===== src/rtl/btn_debounce.sv =====
// rtl/btn_debounce.sv - push-button synchroniser, tick-based debouncer and event pulse generator
//
// Ports:
//   CLK      system clock, all logic on its rising edge
//   RST      asynchronous active-low reset
//   BTN      raw button pins, asynchronous to CLK, 1 = pressed
//   LEVEL    debounced button state, registered
//   PRESS    one-cycle pulse when a press is accepted (and on each auto-repeat)
//   RELEASE  one-cycle pulse when a release is accepted
//
// Optional feature: define BTN_REPEAT_EN to build the per-button auto-repeat
// logic (REPEAT_DLY ticks to the first repeat, then every REPEAT_PER ticks).

module btn_debounce #(
    parameter int NBTN       = 4,
    parameter int PRESCALE_W = 17,
    parameter int STABLE_CNT = 8,
    parameter int REPEAT_DLY = 500,
    parameter int REPEAT_PER = 100
) (
    input  logic            CLK,
    input  logic            RST,
    input  logic [NBTN-1:0] BTN,
    output logic [NBTN-1:0] LEVEL,
    output logic [NBTN-1:0] PRESS,
    output logic [NBTN-1:0] RELEASE
);

    localparam logic [7:0] SCNT_LAST = 8'(STABLE_CNT - 1);

    // Elaboration-time parameter sanity checks.
    if (STABLE_CNT < 2 || STABLE_CNT > 255) begin : g_bad_stable_cnt
        $error("btn_debounce: STABLE_CNT out of range 2..255");
    end
    if (REPEAT_PER < 1 || REPEAT_PER > REPEAT_DLY || REPEAT_DLY > 1023) begin : g_bad_repeat
        $error("btn_debounce: REPEAT_DLY/REPEAT_PER out of range");
    end

    logic [NBTN-1:0]       sync1;
    logic [NBTN-1:0]       bsync;
    logic [PRESCALE_W-1:0] presc;
    logic                  tick;
    logic [7:0]            scnt [NBTN];
    logic [NBTN-1:0]       accept;
    logic [NBTN-1:0]       rep_hit;

    // Two-flop synchroniser; bsync lags BTN by two clocks.
    always_ff @(posedge CLK or negedge RST) begin
        if (!RST) begin
            sync1 <= '0;
            bsync <= '0;
        end else begin
            sync1 <= BTN;
            bsync <= sync1;
        end
    end

    // Free-running prescaler; the all-ones cycle is the sample tick.
    always_ff @(posedge CLK or negedge RST) begin
        if (!RST) begin
            presc <= '0;
        end else begin
            presc <= presc + 1'b1;
        end
    end

    assign tick = &presc;

    // A new value is accepted on the tick that completes STABLE_CNT
    // consecutive disagreeing samples.
    always_comb begin
        accept = '0;
        for (int i = 0; i < NBTN; i++) begin
            accept[i] = tick && (bsync[i] != LEVEL[i]) && (scnt[i] == SCNT_LAST);
        end
    end

    always_ff @(posedge CLK or negedge RST) begin
        if (!RST) begin
            for (int i = 0; i < NBTN; i++) begin
                scnt[i] <= '0;
            end
        end else if (tick) begin
            for (int i = 0; i < NBTN; i++) begin
                // Any tick that agrees with LEVEL restarts the count.
                if (bsync[i] == LEVEL[i] || accept[i]) begin
                    scnt[i] <= '0;
                end else begin
                    scnt[i] <= scnt[i] + 8'd1;
                end
            end
        end
    end

`ifdef BTN_REPEAT_EN
    localparam logic [9:0] RDLY    = 10'(REPEAT_DLY);
    localparam logic [9:0] RRELOAD = 10'(REPEAT_DLY - REPEAT_PER);

    logic [9:0] rcnt [NBTN];

    // A repeat fires on the tick that brings rcnt up to REPEAT_DLY, but never
    // on a tick that accepts a release (accept with LEVEL=1).
    always_comb begin
        rep_hit = '0;
        for (int i = 0; i < NBTN; i++) begin
            rep_hit[i] = tick && LEVEL[i] && !accept[i] && ((rcnt[i] + 10'd1) == RDLY);
        end
    end

    always_ff @(posedge CLK or negedge RST) begin
        if (!RST) begin
            for (int i = 0; i < NBTN; i++) begin
                rcnt[i] <= '0;
            end
        end else begin
            for (int i = 0; i < NBTN; i++) begin
                if (!LEVEL[i] || accept[i]) begin
                    rcnt[i] <= '0;
                end else if (tick) begin
                    // Reloading DLY-PER makes later repeats PER ticks apart.
                    rcnt[i] <= rep_hit[i] ? RRELOAD : rcnt[i] + 10'd1;
                end
            end
        end
    end
`else
    assign rep_hit = '0;
`endif

    // LEVEL and the event pulses are registered together so a pulse always
    // coincides with the LEVEL edge it reports.
    always_ff @(posedge CLK or negedge RST) begin
        if (!RST) begin
            LEVEL   <= '0;
            PRESS   <= '0;
            RELEASE <= '0;
        end else begin
            for (int i = 0; i < NBTN; i++) begin
                if (accept[i]) begin
                    LEVEL[i] <= bsync[i];
                end
                PRESS[i]   <= (accept[i] && bsync[i]) || rep_hit[i];
                RELEASE[i] <= accept[i] && !bsync[i];
            end
        end
    end

endmodule


===== config.mk =====
export PLATFORM = asap7
export DESIGN_NAME = btn_debounce
export DESIGN_NICKNAME = d
export VERILOG_FILES = /design/src/rtl/btn_debounce.sv
export SDC_FILE = /design/constraint.sdc
export NUM_CORES = 1
export LEC_CHECK = 0
export BUFFER_PORTS_ARGS = -buffer_cell BUFx2_ASAP7_75t_R
export CAP_MARGIN = 20
export CORE_UTILIZATION = 25
export CORNER = TC
export CTS_CLUSTER_DIAMETER = 25
export DETAILED_ROUTE_END_ITERATION = 6
export HOLD_SLACK_MARGIN = 15.0
export PLACE_DENSITY = 0.51
export SYNTH_ARGS = -nofsm -noshare
export SYNTH_HDL_FRONTEND = slang
export SYNTH_SLANG_ARGS = --single-unit

===== constraint.sdc =====
# times in ps, capacitances in fF
create_clock -name CLK -period 873 [get_ports CLK]
set_input_delay 130.95 -clock CLK [delete_from_list [all_inputs] [get_ports CLK]]
set_output_delay 130.95 -clock CLK [all_outputs]
set_load 0.5 [all_outputs]

===== asap7_excerpts/config.mk =====
# Excerpt of asap7/config.mk
# A value set with ?= is a default, which the design's own settings replace.
export DONT_USE_CELLS          = *x1p*_ASAP7* *xp*_ASAP7*
export DONT_USE_CELLS          += SDF* ICG*
export IO_PLACER_H             ?= M4
export IO_PLACER_V             ?= M5
export PLACE_DENSITY ?= 0.60
export MIN_ROUTING_LAYER       ?= M2
export MIN_CLK_ROUTING_LAYER   ?= M4
export MAX_ROUTING_LAYER       ?= M7

===== asap7_excerpts/tech.lef =====
# Excerpt of asap7/lef/asap7_tech_1x_201209.lef
LAYER M2
  TYPE ROUTING ;
  DIRECTION HORIZONTAL ;
  WIDTH 0.018 ;
  PITCH 0.045 0.036 ;
END M2
LAYER M3
  TYPE ROUTING ;
  DIRECTION VERTICAL ;
  PITCH 0.036 ;
  WIDTH 0.018 ;
END M3
LAYER M4
  TYPE ROUTING ;
  DIRECTION HORIZONTAL ;
  PITCH 0.048 ;
  WIDTH 0.024 ;
END M4
LAYER M5
  TYPE ROUTING ;
  DIRECTION VERTICAL ;
  PITCH 0.048 ;
  WIDTH 0.024 ;
END M5
LAYER M6
  TYPE ROUTING ;
  DIRECTION HORIZONTAL ;
  PITCH 0.064 ;
  WIDTH 0.032 ;
END M6
LAYER M7
  TYPE ROUTING ;
  DIRECTION VERTICAL ;
  PITCH 0.064 ;
  WIDTH 0.032 ;
  TYPE ROUTING ;
  DIRECTION VERTICAL ;
END M7
# Excerpt of asap7/lef/asap7sc7p5t_28_R_1x_220121a.lef
SITE asap7sc7p5t
  CLASS CORE ;
  SIZE 0.054 BY 0.270 ;
END asap7sc7p5t

===== asap7_excerpts/setRC.tcl =====
# Excerpt of asap7/setRC.tcl
# kohm/um and fF/um, for estimates until the routed wires are extracted.
set_layer_rc -layer M2 -resistance 4.62311E-02 -capacitance 1.84542E-01
set_layer_rc -layer M3 -resistance 3.63251E-02 -capacitance 1.53955E-01
set_layer_rc -layer M4 -resistance 2.03083E-02 -capacitance 1.89434E-01
set_layer_rc -layer M5 -resistance 1.93005E-02 -capacitance 1.71593E-01
set_layer_rc -layer M6 -resistance 1.18619E-02 -capacitance 1.76146E-01
set_layer_rc -layer M7 -resistance 1.25311E-02 -capacitance 1.47030E-01
set_wire_rc -signal -resistance 3.23151E-02 -capacitance 1.73323E-01
set_wire_rc -clock -resistance 5.13971E-02 -capacitance 1.44549E-01

===== asap7_excerpts/cells.lib =====
/* Parts of the Liberty data used for synthesis and timing (excerpt, values as in the source). It
   holds, for a selection of cell families, the type with the most instances after synthesis of the
   first run. Some cells of the worst setup path after synthesis of the first run are included.
   Delay tables are given for some arcs of that path. Where several tables fit an arc's edges, the
   slowest sets its delay; tables that set no delay on this path are left out. Further tables are
   examples, with their first few index points only. All files have the units and conditions of the
   first. Everything else is left out. */
/* asap7/lib/NLDM/asap7sc7p5t_OA_RVT_TT_nldm_211120.lib.gz */
library (asap7sc7p5t_OA_RVT_TT_nldm_211120) {
  delay_model : table_lookup;
  capacitive_load_unit (1,ff);
  leakage_power_unit : "1pW";
  time_unit : "1ps";
  voltage_unit : "1V";
  nom_temperature : 25;
  nom_voltage : 0.7;
  operating_conditions (PVT_0P7V_25C) {
    process : 1;
    temperature : 25;
    voltage : 0.7;
  }
  cell (OAI21x1_ASAP7_75t_R) {
    area : 0.11664;
    leakage_power () {
      value : 140.085;
    }
    pin (Y) {
      direction : output;
      function : "(!A1 * !A2) + (!B)";
    }
    pin (A1) {
      direction : input;
      capacitance : 1.1124;
      rise_capacitance : 1.1124;
      fall_capacitance : 1.09705;
    }
    pin (A2) {
      direction : input;
      capacitance : 0.952497;
      rise_capacitance : 0.952497;
      fall_capacitance : 0.952422;
    }
    pin (B) {
      direction : input;
      capacitance : 1.25069;
      rise_capacitance : 1.24855;
      fall_capacitance : 1.25069;
    }
  }
}
/* asap7/lib/NLDM/asap7sc7p5t_SEQ_RVT_TT_nldm_220123.lib */
library (asap7sc7p5t_SEQ_RVT_TT_nldm_220123) {
  lu_table_template (delay_template_7x7) {
    variable_1 : input_net_transition;
    variable_2 : total_output_net_capacitance;
  }
  power_lut_template (passive_power_template_7x1) {
    variable_1 : input_transition_time;
  }
  cell (DFFASRHQNx1_ASAP7_75t_R) {
    area : 0.37908;
    leakage_power () {
      value : 288.555;
    }
    pin (QN) {
      direction : output;
      function : "IQN";
      timing () {
        related_pin : "CLK";
        timing_sense : non_unate;
        timing_type : rising_edge;
        cell_fall (delay_template_7x7) {
          index_1 ("5, 10, 20, 40, 80, 160, 320");
          index_2 ("0.72, 1.44, 2.88, 5.76, 11.52, 23.04, 46.08");
          values ( \
            "52.3163, 58.133, 67.2161, 80.6453, 102.26, 141.037, 216.121", \
            "54.0278, 59.8579, 68.9454, 82.3745, 103.994, 142.767, 217.848", \
            "57.3852, 63.2169, 72.3062, 85.7377, 107.359, 146.133, 221.215", \
            "63.0432, 68.8819, 77.9739, 91.4094, 113.046, 151.79, 226.828", \
            "71.2421, 77.1001, 86.1947, 99.6339, 121.274, 160.028, 235.072", \
            "82.509, 88.3227, 97.4044, 110.844, 132.466, 171.227, 246.26", \
            "97.6352, 103.419, 112.47, 125.896, 147.549, 186.348, 261.403" \
          );
        }
      }
    }
    pin (CLK) {
      direction : input;
      capacitance : 0.462899;
      rise_capacitance : 0.462899;
      fall_capacitance : 0.461096;
      internal_power () {
        when : "(!D * !RESETN * !SETN * !QN)";
        rise_power (passive_power_template_7x1) {
          index_1 ("5, 10");
          values ( \
            "0.267014, 0.264108" \
          );
        }
      }
    }
    pin (D) {
      direction : input;
      capacitance : 0.561679;
      rise_capacitance : 0.561679;
      fall_capacitance : 0.558755;
    }
    pin (RESETN) {
      direction : input;
      capacitance : 0.73979;
      rise_capacitance : 0.73979;
      fall_capacitance : 0.737324;
    }
    pin (SETN) {
      direction : input;
      capacitance : 1.07945;
      rise_capacitance : 1.07724;
      fall_capacitance : 1.07945;
    }
    ff (IQN,IQNN) {
      clear : "!SETN";
      clocked_on : "CLK";
      next_state : "!D";
      preset : "!RESETN";
    }
  }
}
/* asap7/lib/NLDM/asap7sc7p5t_SIMPLE_RVT_TT_nldm_211120.lib.gz */
library (asap7sc7p5t_SIMPLE_RVT_TT_nldm_211120) {
  lu_table_template (delay_template_7x7_x1) {
    variable_1 : input_net_transition;
    variable_2 : total_output_net_capacitance;
  }
  cell (OR3x1_ASAP7_75t_R) {
    area : 0.08748;
    leakage_power () {
      value : 98.7865;
    }
    pin (Y) {
      direction : output;
      function : "(A) + (B) + (C)";
    }
    pin (A) {
      direction : input;
      capacitance : 0.591509;
      rise_capacitance : 0.591509;
      fall_capacitance : 0.589412;
    }
    pin (B) {
      direction : input;
      capacitance : 0.553062;
      rise_capacitance : 0.541743;
      fall_capacitance : 0.553062;
    }
    pin (C) {
      direction : input;
      capacitance : 0.553348;
      rise_capacitance : 0.540973;
      fall_capacitance : 0.553348;
    }
  }
  cell (OR4x2_ASAP7_75t_R) {
    area : 0.11664;
    pin (Y) {
      direction : output;
      function : "(A) + (B) + (C) + (D)";
      timing () {
        related_pin : "C";
        timing_sense : positive_unate;
        timing_type : combinational;
        cell_fall (delay_template_7x7_x1) {
          index_1 ("5, 10, 20, 40, 80, 160, 320");
          index_2 ("1.44, 2.88, 5.76, 11.52, 23.04, 46.08, 92.16");
          values ( \
            "44.7413, 49.4494, 56.8779, 68.85, 89.5231, 127.888, 203.012", \
            "45.8461, 50.5605, 57.9563, 69.9492, 90.625, 128.997, 204.112", \
            "47.8469, 52.5477, 59.9689, 71.9651, 92.6426, 131.021, 206.156", \
            "51.6938, 56.399, 63.8025, 75.8111, 96.4744, 134.856, 209.976", \
            "58.6357, 63.4985, 71.0596, 83.1604, 103.912, 142.257, 217.397", \
            "69.1344, 74.1468, 81.9923, 94.4031, 115.527, 154.261, 229.471", \
            "85.9648, 91.3487, 99.5833, 112.574, 134.022, 172.977, 248.515" \
          );
        }
      }
    }
    pin (A) {
      direction : input;
      capacitance : 0.594252;
      rise_capacitance : 0.594252;
      fall_capacitance : 0.593237;
    }
    pin (B) {
      direction : input;
      capacitance : 0.551577;
      rise_capacitance : 0.539858;
      fall_capacitance : 0.551577;
    }
    pin (C) {
      direction : input;
      capacitance : 0.548324;
      rise_capacitance : 0.536945;
      fall_capacitance : 0.548324;
    }
    pin (D) {
      direction : input;
      capacitance : 0.565738;
      rise_capacitance : 0.553435;
      fall_capacitance : 0.565738;
    }
  }
  cell (XOR2x2_ASAP7_75t_R) {
    area : 0.16038;
    pin (Y) {
      direction : output;
      function : "(A * !B) + (!A * B)";
      timing () {
        related_pin : "B";
        timing_sense : negative_unate;
        timing_type : combinational;
        when : "A";
        cell_rise (delay_template_7x7_x1) {
          index_1 ("5, 10, 20, 40, 80, 160, 320");
          index_2 ("1.44, 2.88, 5.76, 11.52, 23.04, 46.08, 92.16");
          values ( \
            "32.5345, 36.3248, 42.84, 54.7157, 77.7193, 123.356, 214.509", \
            "34.2749, 38.0655, 44.5554, 56.4433, 79.4343, 125.095, 216.234", \
            "37.7394, 41.5295, 48.0387, 59.902, 82.9035, 128.555, 219.702", \
            "43.6157, 47.4716, 53.9766, 65.8144, 88.7999, 134.452, 225.6", \
            "52.0016, 55.7896, 62.2897, 74.1808, 97.1982, 142.854, 233.986", \
            "63.9462, 67.7605, 74.2719, 86.1931, 109.219, 154.952, 246.014", \
            "81.2097, 85.0174, 91.5746, 103.507, 126.559, 172.199, 263.328" \
          );
        }
      }
    }
    pin (A) {
      direction : input;
      capacitance : 0.920837;
      rise_capacitance : 0.839147;
      fall_capacitance : 0.920837;
    }
    pin (B) {
      direction : input;
      capacitance : 0.972031;
      rise_capacitance : 0.972031;
      fall_capacitance : 0.964337;
    }
  }
}

# Cells and area after synthesis of the first run, for the excerpt's cell types
[synth_cell_usage]
columns = ["cell_type", "count", "total_area_um2"]
rows = [
  ["DFFASRHQNx1", 69, 26.157],
  ["OAI21x1", 27, 3.149],
  ["OR3x1", 25, 2.187],
  ["XOR2x2", 19, 3.047],
  ["OR4x2", 2, 0.233],
  ["types not in the excerpt (24)", 131, 12.072],
  ["total", 273, 46.846],
]

# Worst setup path after synthesis of the first run, arc by arc
# Ideal clock, no wire load.
[synth_path_start]
path_type = "register to register"
launch_clk_at_ps = 0.0
[synth_arcs]
columns = ["cell_type", "arc", "edge_in_out", "in_slew_ps", "fanout", "load_fF", "arc_delay_ps"]
rows = [
  ["DFFASRHQNx1", "CLK->QN", "rise->fall", 0.0, 5, 3.59, 68.8],
  ["OR4x2", "D->Y", "fall->fall", 42.7, 6, 4.67, 61.4],
  ["OR4x2", "C->Y", "fall->fall", 28.8, 7, 4.74, 59.0],
  ["OR3x1", "B->Y", "fall->fall", 29.1, 4, 2.94, 42.8],
  ["OR3x1", "C->Y", "fall->fall", 26.7, 2, 1.43, 36.0],
  ["XOR2x2", "B->Y", "fall->rise", 17.3, 1, 0.56, 34.5],
]
[synth_capture]
t_arrival_ps = 302.5
required_ps = 854.1
slack_ps = 551.6

==> flow_metrics.tcl, run 1 <==
set metrics [dict create \
    grt_pass1_vias 2686 \
    gr-total-overflow 0 \
    clkPwrFrac_pct 52.7 \
    crit_type "flip-flop to flip-flop" \
    reg2reg_to "scnt[13]" \
    wl_per_cell_um 1.52 \
    cts_buffer_depth 2 \
    fin_skew_ps 4.26 \
    cp-start-kind "flip-flop" \
    first_iter_violations 71 \
    antenna_left 0 \
    syn_inst 273 \
    grt_first_pass_wirelength_um 1190 \
    cts_buffers 9 \
    fp.coreArea_sq_um 184 \
    min_to "bsync[0]" \
    status "finished, final reports clean" \
    setup_tns_ps 0 \
    cts.clk_slew.worst_paths_ps 20 \
    cts_setup_buffers 0 \
    netlist_area_sq_um 46.8 \
    hold_buffers 0 \
    clk_latency_ps 63 \
    async_reset_ff_share_pct 100 \
    tightest_slew_ps 248 \
    worstReg2RegStart "presc[0]" \
    power_switching_mw 0.0352 \
    gp_congestion 0.527 \
    wirelength_um 709 \
    hold-path-cell-count 1 \
    firstDrtPassIters 4 \
    rows 50 \
    min_from "sync1[0]" \
    portBuffers 17 \
    total_leakage_power_nw 37.0 \
    hp-class "flip-flop to flip-flop" \
    die_width_um 15.7 \
    cp_max_fo 33 \
    pin_count 18 \
    grt_max_degree 70 \
    rsz0062_at_grt "false" \
    synth_warnings 1 \
    grt_usage_pct 3.76 \
    power_density_nw_per_um2 2320 \
    vias 2749 \
    h-tree-depth 3 \
    fmax_mhz 2480 \
    cts_resized 0 \
    area_growth_pct 17.2 \
    dieArea_sq_um 246 \
    fp.dieH_um 15.7 \
    cp.arrival_ps 460 \
    initial_utilization_pct 25.4 \
    cts_tree "done" \
    route.detailed.drc 0 \
    antenna_cells 0 \
    cp-end-kind "flip-flop" \
    pwr-share-comb_pct 4.2 \
    max-slew-margin-rel_pct 22.5 \
    synth_cell_types 29 \
    nets 368 \
    drive_gt1_share_pct 26.6 \
    placed_area_sq_um 53.2 \
    avgSynthCellArea_sq_um 0.172 \
    maxCapViolCount 0 \
    cts.sinks 69 \
    slew_viol_final 0 \
    switching_share_pct 27.6 \
    vdd_drop_max_v 0.000609 \
    min_period_ps 403 \
    worst_r2r_path_depth 5 \
    p_int_mw 0.0922 \
    finalCritPeriodShare_pct 46.2 \
    design_area_sq_um 54.9 \
    p_seq_share_pct 43.1 \
    hold_viol 0 \
    worstPathRequired_ps 930 \
    vias_per_cell 5.91 \
    ys.flop_type "DFFASRHQNx1" \
    layout_common_cells "DFFASRHQNx1, TIEHIx1, OAI21x1" \
    r2r_slack_ps 470 \
    clock-root-buffer "BUFx4" \
    finalSetupViolations 0 \
    dp_hpwl_um 485 \
    synth_seq_area_share_pct 55.8 \
    ys_ff_latch 69 \
]
## cell type report
type | instances | area (sq um)
fillers | 854 | 130
flip-flops and latches | 69 | 26.2
multi-input cells | 171 | 18.7
tie cells | 69 | 3.02
well taps | 100 | 2.92
clock buffers | 14 | 1.75
repair buffers | 18 | 1.33
inverters | 24 | 1.05
## power groups by stage
stage	combinational, mW	clock [mW]	sequential (mW)
floorplan	0.00303	0	0.0566
global placement	0.00536	0	0.0566
detailed placement	0.00538	0	0.0566
CTS	0.00539	0.0690	0.0550
global route	0.00591	0.0718	0.0549
finish	0.00536	0.0671	0.0550
## metrics by stage
step	util (%)	cells	power (mW)	setup slack (ps)	hold WS (ps)
floorplan	-	341	0.0596	552	46.6
global placement	28.8	451	0.0620	479	47.0
detailed placement	28.8	451	0.0620	473	47.4
CTS	29.8	465	0.129	468	47.0
global route	29.8	465	0.133	456	47.5
finish	29.8	465	0.127	470	46.6
## per-layer routing
| layer | vias up | wire length, um | track usage, % | share of wire [%] |
|---|---|---|---|---|
| M6 | 0 | 0 | 0 | 0 |
| M4 | 29 | 41 | 1.28 | 5.8 |
| M3 | 91 | 358 | 7.44 | 50 |
| M5 | 0 | 28 | 1.93 | 3.9 |
| M7 | - | 0 | 0 | 0 |
| M1 | 1044 | - | - | - |
| M2 | 1585 | 280 | 7.78 | 39 |
## registers in the layout (all words and copies together) (netlist names)
register,flops
LEVEL,4
PRESS,4
RELEASE,4
bsync,4
presc,17
scnt,32
sync1,4
## cell families (layout without fill, tap and decap cells)
logic type                after synthesis  in the layout  synth area share, %
and+or+nand+nor                       101            101                 20.5
buffers and inverters                  32             56                 4.14
AOI/OAI and AO/OA                      47             47                 11.5
DFF                                    69             69                 55.8
other                                   1             69               0.0934
xor gates and xnor gates               23             23                 7.87
## synth_stat cells, types with 2 or more instances
master       instances  area (sq um)
AND2x2              14          1.22
AND3x1              15          1.31
AND4x1               4         0.408
AND5x1               3         0.350
AO21x2               2         0.204
AOI21x1              6         0.700
BUFx2                3         0.219
BUFx6f               4         0.583
DFFASRHQNx1         69          26.2
INVx1               24          1.05
NAND2x1              5         0.437
NOR2x1               6         0.525
OA211x2             10          1.17
OAI21x1             27          3.15
OR2x2               10         0.875
OR3x1               25          2.19
OR4x1               12          1.22
OR4x2                2         0.233
XNOR2x2              4         0.642
XOR2x2              19          3.05
## worst max path at each step
stage | depth (start not counted) | startpoint | endpoint | slack, ps
6_report | 5 | presc[0] | scnt[13] | 470
5_1_grt | 5 | presc[0] | scnt[13] | 456
4_1_cts | 5 | presc[0] | scnt[13] | 468
3_5_place_dp | 5 | presc[0] | scnt[13] | 473
3_3_place_gp | 5 | presc[0] | scnt[13] | 479
2_1_floorplan | 5 | presc[0] | presc[16] | 552
## worst max-delay path, stage by stage (launching register included)
cell         delay (ps)
DFFASRHQNx1          78
OR4x2                63
OR3x1                65
OR2x2                89
AO21x2               54
OA211x2              42
Power figures use the tool's default switching activity.
==> run 2, diff against run 1 <==
clock period = 400 ps   (was 873 ps; I/O delays follow)
==> run 2 against run 1 <==
Effect of this change: via count up 2.7%; critical path depth up 1; worst setup slack worse by 430 ps; largest cell class unchanged; highest routed layer unchanged.
==> flow_metrics.tcl, run 2 (same netlist as run 1, synthesis figures left out) <==
set metrics [dict create \
    status "finished, final reports clean" \
    route.detailed.drc 0 \
    cts_resized 0 \
    setup_tns_ps 0 \
    crit_path_end "scnt[6]" \
    hold_viol 0 \
    grt_usage_pct 3.87 \
    r2r_slack_ps 42 \
    nets 380 \
    gp_congestion 0.525 \
    cp.depth 6 \
    wl_per_cell_um 1.53 \
    max-slew-margin-rel_pct 47.3 \
    path_cells "OR4x2, OR3x1, OR2x2, BUFx3, OAI21x1, OA211x2" \
    layout_common_cells "DFFASRHQNx1, TIEHIx1, OAI21x1" \
    antenna_left 0 \
    dieArea_sq_um 246 \
    cp-end-kind "flip-flop" \
    multi_input_comb_area_sq_um 18.7 \
    pin_count 18 \
    nFillCells 852 \
    cp-start-kind "flip-flop" \
    maxCapViolCount 0 \
    slew_viol_final 0 \
    reg_top3 "scnt x32, presc x17" \
    portBuffers 17 \
    wirelength_um 731 \
    top_register "scnt" \
    cts_buffer_depth 2 \
    vias_per_cell 5.89 \
    gr-total-overflow 0 \
    fp.dieH_um 15.7 \
    dp_cells 455 \
    cp_slowest_cell "DFFASRHQNx1" \
    cts_buffers 9 \
    clock-root-buffer "BUFx4" \
    worst_path_largest_cell_delay_ps 79 \
    die_width_um 15.7 \
    vdd_drop_max_v 0.00135 \
    critPathLaunch "presc[0]" \
    min_period_ps 358 \
    dp_hpwl_um 508 \
    hold_buffers 8 \
    finalSetupViolations 0 \
    fin_skew_ps 4.23 \
    rows 50 \
    crit_type "flip-flop to flip-flop" \
    grt_first_pass_wirelength_um 1210 \
    tightest_slew_ps 169 \
    clk_latency_ps 63 \
    initial_utilization_pct 25.4 \
    cp.arrival_ps 404 \
    wl_m4_um 41 \
    h-tree-depth 3 \
    cts_tree "done" \
    finalCritPeriodShare_pct 89.4 \
    drive_gt1_share_pct 29.3 \
    worst_r2r_path_depth 6 \
    cts.sinks 69 \
    grt_pass1_vias 2591 \
    critPathTopFamily "simple AND/OR/NAND/NOR gates" \
    largest_reg_flops 32 \
    final_core_util_pct 30.5 \
    fp.coreArea_sq_um 184 \
    wirelength_m2_um 293 \
    wl_m3_um 366 \
    first_iter_violations 79 \
    path_buf_inv 1 \
    grt_max_degree 36 \
    fin_cells 479 \
    antenna_cells 0 \
    power_density_nw_per_um2 5290 \
    cts.clk_slew.worst_paths_ps 22 \
    cts_setup_buffers 0 \
    area_growth_pct 19.9 \
    firstDrtPassIters 3 \
    seq_area_sq_um 26.2 \
    fmax_mhz 2800 \
    reg2reg_to "scnt[6]" \
    hp-class "input port to async pin" \
    worstReg2RegStart "presc[0]" \
    rsz0062_at_grt "false" \
    worstPathRequired_ps 446 \
    total_leakage_power_nw 38.7 \
    cp_max_fo 20 \
    vias 2822 \
]
run 2: cell count changes in the layout (fill, tap and decap cells not counted), sizes merged:
cell	before	now
BUF	32	45
INV	24	25
run 2: layer usage:
layer	global-route usage, %	share of wire (%)	vias up
M7	0	0	-
M6	0	0	0
M5	2.05	4.0	0
M4	1.39	5.6	25
M3	7.39	50	83
M2	8.19	40	1644
M1	-	-	1070
run 2: metrics by stage:
| stage | hold slack [ps] | cell area [sq um] | setup WS, ps | power [mW] |
|---|---|---|---|---|
| after detailed placement | 46.9 | 53.5 | 48.5 | 0.136 |
| after floorplan | 38.8 | 49.8 | 78.6 | 0.130 |
| final | 23.7 | 56.2 | 42.5 | 0.297 |
| after CTS | 24.8 | 56.2 | 45.8 | 0.302 |
| after global placement | 46.8 | 53.5 | 52.3 | 0.136 |
| after global routing | 23.5 | 56.2 | 33.1 | 0.309 |
run 2: cell type report:
| cell class | instances | area share, % |
|---|---|---|
| clock inverter | 1 | 0.130 |
| multi-input combinational | 171 | 33.3 |
| sequential | 69 | 46.6 |
| inverter | 24 | 1.87 |
| tie | 69 | 5.37 |
| clock buffer | 15 | 3.53 |
| tap | 100 | 5.19 |
| timing repair buffer | 30 | 4.02 |
run 2: worst min-delay path by stage:
stage                           to  cells past startpoint     start  slack, ps
after floorplan           LEVEL[0]                      0       RST         39
after global placement    bsync[1]                      1  sync1[1]         47
after detailed placement  bsync[2]                      1  sync1[2]         47
after CTS                 scnt[27]                      1       RST         25
after global routing      sync1[3]                      3    BTN[3]         24
final                     scnt[27]                      1       RST         24
run 2: power breakdown:
group / internal, mW / switching (mW)
registers: 0.119 / 0.000827
logic: 0.00301 / 0.0103
clock network: 0.0936 / 0.0705
